===== src/rtl/cast_float_to_int_seq_if.sv =====
// Handshake bus for the float-to-int cast stage: operand in, integer result out.
interface cast_float_to_int_seq_if;
  logic        in_valid;
  logic        in_ready;
  logic [31:0] in;
  logic        is_signed;
  logic        out_valid;
  logic        out_ready;
  logic [31:0] out;
  logic        invalid;
  logic        inexact;

  modport master (
    output in_valid, in, is_signed, out_ready,
    input  in_ready, out_valid, out, invalid, inexact
  );

  modport slave (
    input  in_valid, in, is_signed, out_ready,
    output in_ready, out_valid, out, invalid, inexact
  );
endinterface


===== src/rtl/cast_float_to_int_seq.sv =====
// IEEE-754 single to 32-bit integer, round toward zero, using a STEP-bit-per-cycle
// iterative shifter. One operand in flight; results held until consumed.
module cast_float_to_int_seq #(
  parameter int unsigned STEP = 4  // 1, 2, 4 or 8
) (
  input  logic                     clk,
  input  logic                     clr,
  cast_float_to_int_seq_if.slave   bus
);

  localparam int unsigned DW = 32;
  localparam int unsigned CW = 5;

  typedef enum logic [1:0] {IDLE, SHIFT, NEGATE, DONE} state_e;

  state_e          state_q, state_d;
  logic [DW-1:0]   acc_q, acc_d;
  logic [CW-1:0]   rem_q, rem_d;
  logic            left_q, left_d;
  logic            neg_q, neg_d;
  logic            sticky_q, sticky_d;
  logic [DW-1:0]   out_q, out_d;
  logic            invalid_q, invalid_d;
  logic            inexact_q, inexact_d;
  logic            in_ready_q, in_ready_d;
  logic            out_valid_q, out_valid_d;

  logic            sgn;
  logic [7:0]      exp8;
  logic [22:0]     man;
  logic            spec_hit;
  logic [DW-1:0]   spec_out;
  logic            spec_inv;
  logic            spec_inx;
  logic            norm_left;
  logic [CW-1:0]   norm_cnt;

  logic [CW-1:0]   step_amt;
  logic [DW-1:0]   mask;
  logic [DW-1:0]   shifted;
  logic            lost;
  logic [DW-1:0]   negated;

  assign bus.in_ready  = in_ready_q;
  assign bus.out_valid = out_valid_q;
  assign bus.out       = out_q;
  assign bus.invalid   = invalid_q;
  assign bus.inexact   = inexact_q;

  // Classify the incoming operand; special cases resolve on the accept edge.
  always_comb begin
    sgn      = bus.in[31];
    exp8     = bus.in[30:23];
    man      = bus.in[22:0];
    spec_hit = 1'b1;
    spec_out = '0;
    spec_inv = 1'b0;
    spec_inx = 1'b0;
    if (exp8 == 8'hFF && man != 23'd0) begin
      spec_out = bus.is_signed ? 32'h7FFF_FFFF : 32'hFFFF_FFFF;
      spec_inv = 1'b1;
    end else if (exp8 < 8'd127) begin
      spec_inx = |bus.in[30:0];
    end else if (bus.is_signed) begin
      // -2^31 exactly is representable and takes the normal path
      if (exp8 >= 8'd158 && !(sgn && exp8 == 8'd158 && man == 23'd0)) begin
        spec_out = sgn ? 32'h8000_0000 : 32'h7FFF_FFFF;
        spec_inv = 1'b1;
      end else begin
        spec_hit = 1'b0;
      end
    end else if (sgn) begin
      spec_inv = 1'b1;
    end else if (exp8 >= 8'd159) begin
      spec_out = 32'hFFFF_FFFF;
      spec_inv = 1'b1;
    end else begin
      spec_hit = 1'b0;
    end
    norm_left = (exp8 >= 8'd150);
    norm_cnt  = norm_left ? CW'(exp8 - 8'd150) : CW'(8'd150 - exp8);
  end

  // One iteration of the shifter plus the negation datapath.
  always_comb begin
    step_amt = (rem_q <= CW'(STEP)) ? rem_q : CW'(STEP);
    mask     = DW'((33'd1 << step_amt) - 33'd1);
    shifted  = left_q ? (acc_q << step_amt) : (acc_q >> step_amt);
    lost     = !left_q && (|(acc_q & mask));
    negated  = ~acc_q + 32'd1;
  end

  always_comb begin
    state_d     = state_q;
    acc_d       = acc_q;
    rem_d       = rem_q;
    left_d      = left_q;
    neg_d       = neg_q;
    sticky_d    = sticky_q;
    out_d       = out_q;
    invalid_d   = invalid_q;
    inexact_d   = inexact_q;
    in_ready_d  = 1'b0;
    out_valid_d = 1'b0;

    unique case (state_q)
      IDLE: begin
        if (bus.in_valid && in_ready_q) begin
          if (spec_hit) begin
            out_d     = spec_out;
            invalid_d = spec_inv;
            inexact_d = spec_inx;
            state_d   = DONE;
          end else begin
            acc_d    = {8'b0, 1'b1, man};
            left_d   = norm_left;
            rem_d    = norm_cnt;
            neg_d    = bus.is_signed & sgn;
            sticky_d = 1'b0;
            if (norm_cnt != '0) begin
              state_d = SHIFT;
            end else if (bus.is_signed & sgn) begin
              state_d = NEGATE;
            end else begin
              out_d     = {8'b0, 1'b1, man};
              invalid_d = 1'b0;
              inexact_d = 1'b0;
              state_d   = DONE;
            end
          end
        end
      end
      SHIFT: begin
        acc_d    = shifted;
        sticky_d = sticky_q | lost;
        rem_d    = rem_q - step_amt;
        if (rem_q <= CW'(STEP)) begin
          if (neg_q) begin
            state_d = NEGATE;
          end else begin
            out_d     = shifted;
            invalid_d = 1'b0;
            inexact_d = sticky_q | lost;
            state_d   = DONE;
          end
        end
      end
      NEGATE: begin
        acc_d     = negated;
        out_d     = negated;
        invalid_d = 1'b0;
        inexact_d = sticky_q;
        state_d   = DONE;
      end
      DONE: begin
        if (bus.out_ready) state_d = IDLE;
      end
      default: state_d = IDLE;
    endcase

    in_ready_d  = (state_d == IDLE);
    out_valid_d = (state_d == DONE);
  end

  always_ff @(posedge clk or negedge clr) begin
    if (!clr) begin
      state_q     <= IDLE;
      acc_q       <= '0;
      rem_q       <= '0;
      left_q      <= 1'b0;
      neg_q       <= 1'b0;
      sticky_q    <= 1'b0;
      out_q       <= '0;
      invalid_q   <= 1'b0;
      inexact_q   <= 1'b0;
      in_ready_q  <= 1'b0;
      out_valid_q <= 1'b0;
    end else begin
      state_q     <= state_d;
      acc_q       <= acc_d;
      rem_q       <= rem_d;
      left_q      <= left_d;
      neg_q       <= neg_d;
      sticky_q    <= sticky_d;
      out_q       <= out_d;
      invalid_q   <= invalid_d;
      inexact_q   <= inexact_d;
      in_ready_q  <= in_ready_d;
      out_valid_q <= out_valid_d;
    end
  end

endmodule

===== src/flat_wrapper.sv =====
// flat-port wrapper written by rule: the top's interface ports become plain ports
module cast_float_to_int_seq_flat 
#(
  parameter int unsigned STEP = 4                 
)
  (clk, clr, bus_in_valid, bus_in, bus_is_signed, bus_out_ready, bus_in_ready, bus_out_valid, bus_out, bus_invalid, bus_inexact);
  cast_float_to_int_seq_if bus_i ();
  input  logic clk;
  input  logic clr;
  input wire logic [$bits(bus_i.in_valid)-1:0] bus_in_valid;
  input wire logic [$bits(bus_i.in)-1:0] bus_in;
  input wire logic [$bits(bus_i.is_signed)-1:0] bus_is_signed;
  input wire logic [$bits(bus_i.out_ready)-1:0] bus_out_ready;
  output wire logic [$bits(bus_i.in_ready)-1:0] bus_in_ready;
  output wire logic [$bits(bus_i.out_valid)-1:0] bus_out_valid;
  output wire logic [$bits(bus_i.out)-1:0] bus_out;
  output wire logic [$bits(bus_i.invalid)-1:0] bus_invalid;
  output wire logic [$bits(bus_i.inexact)-1:0] bus_inexact;
  assign bus_i.in_valid = bus_in_valid;
  assign bus_i.in = bus_in;
  assign bus_i.is_signed = bus_is_signed;
  assign bus_i.out_ready = bus_out_ready;
  assign bus_in_ready = bus_i.in_ready;
  assign bus_out_valid = bus_i.out_valid;
  assign bus_out = bus_i.out;
  assign bus_invalid = bus_i.invalid;
  assign bus_inexact = bus_i.inexact;
  cast_float_to_int_seq #(.STEP(STEP)) u_core (.clk(clk), .clr(clr), .bus(bus_i));
endmodule

===== config.mk =====
export PLATFORM = ihp-sg13g2
export DESIGN_NAME = cast_float_to_int_seq_flat
export DESIGN_NICKNAME = d
export VERILOG_FILES = /design/src/rtl/cast_float_to_int_seq_if.sv /design/src/rtl/cast_float_to_int_seq.sv /design/src/flat_wrapper.sv
export SDC_FILE = /design/constraint.sdc
export NUM_CORES = 1
export LEC_CHECK = 0
export BUFFER_PORTS_ARGS = -buffer_cell sg13g2_buf_2
export CAP_MARGIN = 10
export CELL_PAD_IN_SITES_DETAIL_PLACEMENT = 1
export CELL_PAD_IN_SITES_GLOBAL_PLACEMENT = 2
export CORE_UTILIZATION = 35
export CTS_BUF_LIST = sg13g2_buf_4 sg13g2_buf_8
export CTS_CLUSTER_SIZE = 4
export DETAILED_ROUTE_END_ITERATION = 10
export PLACE_DENSITY_LB_ADDON = 0.2
export SYNTH_ARGS = -nofsm -noshare
export SYNTH_HDL_FRONTEND = slang
export SYNTH_SLANG_ARGS = --single-unit

===== constraint.sdc =====
create_clock -name clk -period 3.7 [get_ports clk]
set_input_delay 0 -clock clk [delete_from_list [all_inputs] [get_ports clk]]
set_output_delay 0 -clock clk [all_outputs]
set_load 0.1 [all_outputs]

==> results of run 1 <==
[area by class of cell]
cell class | count | area [µm²]
fillers | 2734 | 22200
multi-input cells | 736 | 7730
flip-flops and latches | 78 | 3820
repair buffers | 228 | 1960
clock buffers | 17 | 401
inverters | 71 | 386
clock inverters | 2 | 10.9
[critical path, stage by stage]
cell and delay [ps]:
dlygate4sd3_1 360, buf_2 100, nor4_1 440, nand3_1 250, nor4_2 250, o21ai_1 190
and2_1 170, buf_1 180, buf_1 190, buf_1 170, o21ai_1 120, nand3_1 100
[stage by stage]
stage / total power [mW] / util / worst slack (ps)
final: 6.49 / 0.392 / 1260
after global placement: 5.82 / 0.373 / 1420
after global routing: 6.90 / 0.392 / 1090
after CTS: 6.47 / 0.391 / 1270
after floorplan: 4.79 / - / 2280
after detailed placement: 5.85 / 0.373 / 1360
[logic make-up (layout without fill, tap and decap cells)]
logic type / count (synthesis) / in the layout
compound gates: 352 / 352
buf+inv: 192 / 318
mux: 36 / 36
xor+xnor: 23 / 23
flops: 78 / 78
simple gates: 325 / 325
[cells in the mapped netlist (all sizes together)]
cell type,number,share of area
buf,121,0.087
o21ai,118,0.082
a21oi,100,0.069
a22oi,92,0.076
dfrbpq,78,0.29
nand2,74,0.041
inv,71,0.030
nand3,54,0.037
nor2,49,0.027
a221oi,33,0.037
mux2,27,0.037
nor4,26,0.027
nor3,23,0.017
nand2b,21,0.015
xnor2,21,0.023
and2,18,0.012
nor2b,13,0.0093
or2,13,0.0092
nand4,11,0.0092
a21o,9,0.0087
mux4,9,0.026
or3,8,0.0078
and3,6,0.0058
or4,4,0.0044
nand3b,3,0.0029
and4,2,0.0022
xor2,2,0.0022
[power breakdown]
part / internal (mW) / switching [mW]
Clock: 0.336 / 0.258
Sequential: 1.77 / 0.255
Combinational: 1.16 / 2.71
Total: 3.26 / 3.23
[how the worst max path moves through the flow]
stage	end	slack [ps]	cells past startpoint
detailed placement	u_core.acc_q[28]	1360	11
global route	u_core.acc_q[28]	1090	12
CTS	u_core.acc_q[28]	1270	12
finish	u_core.acc_q[28]	1260	12
floorplan	u_core.bus.out[27]	2280	10
global placement	u_core.bus.out[8]	1420	11
[flip-flops by register name (all words and copies together), names as in the netlist]
signal                cells
u_core.bus.invalid        1
u_core.bus.in_ready       1
u_core.bus.inexact        1
u_core.acc_q             32
u_core.neg_q              1
u_core.bus.out           32
u_core.left_q             1
u_core.sticky_q           1
u_core.rem_q              5
u_core.bus.out_valid      1
u_core.state_q            2
[layer usage]
metal | global-route usage | share of wire | vias to the layer above
Metal5 | 0 | 0.00079 | -
Metal4 | 0.000838 | 0.033 | 2
Metal3 | 0.186 | 0.48 | 210
Metal2 | 0.256 | 0.49 | 3983
Metal1 | - | - | 3939
==> metrics.txt, run 1 <==
Syn Inst Count=1006; critical path class=primary input to flip-flop; Setup Fix Bufs, Post-CTS=0; Chip Width=228 µm; mux cell area share after synthesis=0.0637; XOR/XNOR Fraction of Synth Area=0.0255; worst hold endpoint=u_core.neg_q; Worst Hold Path Cells=3; setup violators final=0; Root Buffer=buf_8; hold_buf cts=15; syn avg cell area=13.0 µm²; CTS Buffer Depth=2; Die Area=52100 µm²; Cell variety after synth=37; synthesis-stage register bit count=78; Initial Util=0.359; first-pass GRT wire length=63800 µm; Synth Cell Area=13100 µm²; Inst Count DP=1094; row count=50; Synthesized Nets=1043; I/O Buffers=72; Layout Cells excl Fill=1132; most frequent cells in the layout=136 x buf_1, 118 x o21ai_1, 100 x a21oi_1, 92 x a22oi_1, 78 x dfrbpq_1; worst relative slew slack=0.727; reg-to-reg setup timing slack=1470 ps; VDD IR max=5.67 mV; DRT Pass-1 Iters=4; Ports=73; Max Fclk=410 MHz; RSZ-0062 raised after global routing=false; H-tree depth=4; Setup crit end kind=flip-flop; wl on Metal2=21000 µm; Worst Tran Pin Value=684 ps; vias in the first global route=8495; Inserted Diodes=0; hold path startpoint=bus_in[31]; wire per inst=37.8 µm; status=finished with violations; Total Neg Setup Slack=0 ps; DR vias/cell=7.19; main combinational cell family by area after synthesis=compound AO/OA/AOI/OAI gates; register area share after synthesis=0.292; worst r2r path cells=9; CTS tree=done; Tcrit/Tclk final=0.660; Slew Limit Fails=0; Setup crit start kind=primary input; Worst Skew=22.7 ps; vias=8134; Tot GR Track Use=0.109; reg2reg end=u_core.bus.out[10]; DRC errors left=0; Sinks on Clock Net=78; Core Region=36500 µm²; Worst EP required=3800 ps; largest net degree at the start of global routing=17; layout cell share with drive strength beyond 1=0.0919; GRT overflow=0; Tap Cells=0; CTS-repair resized insts=0; simple-gate share of the synthesized area=0.229; Worst Path Max Fanout=8; Area Growth Syn to Fin=9.40%; Min Hold Slack=34.6 ps; final wirelength=42800 µm; antenna violations before repair=0; YS warnings=1; Placed Area=13600 µm²; fin crit period=2440 ps; most common cell after layout, fill and taps aside=buf_1; length of routed Metal3 wiring=20400 µm; Compound-Gate Fraction of Synth Area=0.273; clk slew on worst S/H paths=30 ps; Power Density=453 nW/µm²; Final Hold Fails=0; CP startpoint=bus_in[8]; CTS buffer count=17; failing checks=fanout limit; pins over their fanout limit=1; maxcap violations=0; Chip Height=228 µm; Routed Antenna Nets=0; final instance area=14300 µm²; Min-Delay Path Class=primary input to flip-flop; RR Startpoint=u_core.rem_q[3]; leakage power=1340 nW; routability cong.=0.520; WP data arrival=2540 ps; Total Nets Final=1169; HPWL Detailed=34100 µm; routed wl Metal4=1420 µm; worst skew pair latency=250 ps; DRT iter0 DRCs=585
(Power assumes the default switching activity.)
==> inputs of run 2 (changes only) <==
clock period = 2.3 ns   (was 3.7 ns; I/O delays follow)
==> run 2 against run 1 <==
The run still ends with fanout limit unresolved. Sequential share of layout area decreased by 0.52 points. Hold slack got worse by 9.5 ps. Clock-buffer cell count unchanged. Clock skew increased by 2.1 ps. Flip-flop and latch count unchanged. Critical endpoint is now u_core.bus.out[19]. Largest power group unchanged.
==> metrics.txt, run 2 (same netlist as run 1, synthesis figures left out) <==
wl on Metal2=21000 µm (about the same); Chip Width=228 µm (unchanged); first-pass GRT wire length=63900 µm (was 63800 µm); Power Density=725 nW/µm² (was 453 nW/µm²); Total Nets Final=1196 (was 1169); Setup crit start kind=flip-flop (was primary input); RSZ-0062 raised after global routing=false (unchanged); most common cell after layout, fill and taps aside=buf_1 (unchanged); CTS Buffer Depth=2 (unchanged); Ports=73 (unchanged); reg-to-reg setup timing slack=270 ps (was 1470 ps); setup violators final=0 (unchanged); worst relative slew slack=0.768 (was 0.727); Internal Pwr Total=5.37 mW (was 3.26 mW); Root Buffer=buf_8 (unchanged); DR vias/cell=7.05 (was 7.19); Routed Antenna Nets=0 (unchanged); Sinks on Clock Net=78 (unchanged); largest net degree at the start of global routing=17 (unchanged); routed wl Metal4=1310 µm (was 1420 µm); worst skew pair latency=250 ps (about the same); HPWL Detailed=34200 µm (was 34100 µm); routability cong.=0.525 (was 0.520); pins over their fanout limit=1 (unchanged); Gate power share=0.603 (was 0.596); worst r2r path cells=8 (was 9); fin crit period=2030 ps; Flop pwr share=0.306 (was 0.312); crit path cell chain=nor4_2, nand4_1, buf_1, nand2b_2, nor4_1, xnor2_1, a221oi_1, a22oi_1 (was dlygate4sd3_1, buf_2, nor4_1, nand3_1, nor4_2, o21ai_1, and2_1, buf_1, buf_1, buf_1, o21ai_1, nand3_1); status=finished with violations (unchanged); Min-Delay Path Class=primary input to flip-flop (unchanged); critical path class=flip-flop to flip-flop (was primary input to flip-flop); Slew Limit Fails=0 (unchanged); Inserted Diodes=0 (unchanged); VDD IR max=9.43 mV (was 5.67 mV); Setup crit end kind=flip-flop (unchanged); CTS buffer count=17 (unchanged); I/O Buffers=72 (unchanged); Worst Hold Path Cells=3 (unchanged); Tcrit/Tclk final=0.881; Clk pwr share=0.091 (was 0.092); Worst Path Max Fanout=8 (unchanged); Worst Skew=24.9 ps (was 22.7 ps); CTS tree=done (unchanged); number of fill cells=2712 (was 2734); Area Growth Syn to Fin=11.6% (was 9.40%); most frequent cells in the layout=144 x buf_1, 118 x o21ai_1, 100 x a21oi_1, 92 x a22oi_1, 86 x buf_2 (was 136 x buf_1, 118 x o21ai_1, 100 x a21oi_1, 92 x a22oi_1, 78 x dfrbpq_1); Final Hold Fails=0 (unchanged); hold path startpoint=bus_is_signed (was bus_in[31]); reg2reg end=u_core.bus.out[19] (was u_core.bus.out[10]); Crit-path slowest cell=nor4_2 (was nor4_1); failing checks=fanout limit (unchanged); Tot GR Track Use=0.109 (about the same); Die Area=52100 µm² (unchanged); slowest stage delay, CP=400 ps (was 440 ps); Initial Util=0.359 (unchanged); Worst Tran Pin Value=582 ps (was 684 ps); DRT iter0 DRCs=558 (was 585); WP data arrival=2130 ps (was 2540 ps); antenna violations before repair=0 (unchanged); Tap Cells=0 (unchanged); DRC errors left=0 (unchanged); Setup Fix Bufs, Post-CTS=0 (unchanged); layout cell share with drive strength beyond 1=0.105 (was 0.0919); H-tree depth=4 (unchanged); final wirelength=43100 µm (was 42800 µm); RR Startpoint=u_core.acc_q[0] (was u_core.rem_q[3]); maxcap violations=0 (unchanged); Max Fclk=494 MHz; GRT overflow=0 (unchanged); Min Hold Slack=25.1 ps (was 34.6 ps); DRT Pass-1 Iters=4 (unchanged); Worst EP required=2400 ps (was 3800 ps); switching power=5.21 mW (was 3.23 mW); Sw Ratio=0.492 (was 0.497); clk slew on worst S/H paths=30 ps (about the same); vias=8176 (was 8134); worst hold endpoint=u_core.neg_q (unchanged); Total Neg Setup Slack=0 ps (unchanged); length of routed Metal3 wiring=20700 µm (was 20400 µm); wire per inst=37.2 µm (was 37.8 µm); leakage power=1330 nW (was 1340 nW); vias in the first global route=8550 (was 8495); Core Region=36500 µm² (unchanged); Chip Height=228 µm (unchanged); row count=50 (unchanged)
run 2: cell types whose count changed in the layout (fill, tap and decap cells not counted):
cell / previous run / this run
buf_8: 17 / 19
dlygate4sd3_1: 19 / 20
buf_4: 0 / 3
buf_1: 136 / 144
buf_2: 73 / 86
run 2: worst max-delay path, delay by kind of cell (launching register included):
kind / cells / cell delay (ps)
flip-flops: 1 / 250
buffers and inverters: 1 / 220
AO/OA/AOI/OAI: 2 / 350
AND/OR/NAND/NOR: 4 / 960
XOR/XNOR: 1 / 100
run 2: repair_timing:
item                                   CTS  global route
resized for setup                        0             0
hold buffers                            15             5
endpoints found under the hold margin   26             8
run 2: final cells by class:
| type | count | area [µm²] | area share |
|---|---|---|---|
| Clock buffer | 17 | 401 | 0.0275 |
| Clock inverter | 2 | 10.9 | 0.000746 |
| Inverter | 71 | 386 | 0.0265 |
| Multi-Input combinational cell | 736 | 7730 | 0.530 |
| Sequential cell | 78 | 3820 | 0.262 |
| Timing Repair Buffer | 255 | 2240 | 0.154 |
run 2: worst max path at each step:
| stage | cells past startpoint | from | end |
|---|---|---|---|
| after detailed placement | 8 | u_core.acc_q[0] | u_core.bus.out[27] |
| after CTS | 8 | u_core.acc_q[0] | u_core.bus.out[27] |
| final | 8 | u_core.acc_q[0] | u_core.bus.out[19] |
| after global placement | 9 | u_core.acc_q[0] | u_core.bus.out[31] |
| after floorplan | 10 | u_core.acc_q[1] | u_core.bus.out[27] |
| after global routing | 9 | u_core.acc_q[0] | u_core.bus.out[31] |
run 2: metrics by stage:
step                 util  instances  instance area (µm²)  total power [mW]  worst slack, ps
finish              0.400       1159                14600              10.6              274
global route        0.400       1159                14600              11.3             51.6
CTS                 0.398       1154                14500              10.6              274
detailed placement  0.380       1120                13900              9.53              271
global placement    0.380       1120                13900              9.50              288
floorplan               -       1006                13100              7.71              877
run 2: power groups by stage:
stage | logic, mW | clock network [mW] | registers [mW]
4_1_cts | 6.35 | 0.976 | 3.23
2_1_floorplan | 3.66 | 0 | 4.05
6_report | 6.39 | 0.964 | 3.24
5_1_grt | 6.96 | 1.04 | 3.29
3_3_place_gp | 6.27 | 0 | 3.23
3_5_place_dp | 6.29 | 0 | 3.25
run 2: metal layers:
metal,global-route usage,share of wire,vias up
Metal3,0.191,0.48,200
Metal2,0.251,0.49,3968
Metal4,0.000754,0.031,8
Metal1,-,-,4000
Metal5,0,0.0015,-
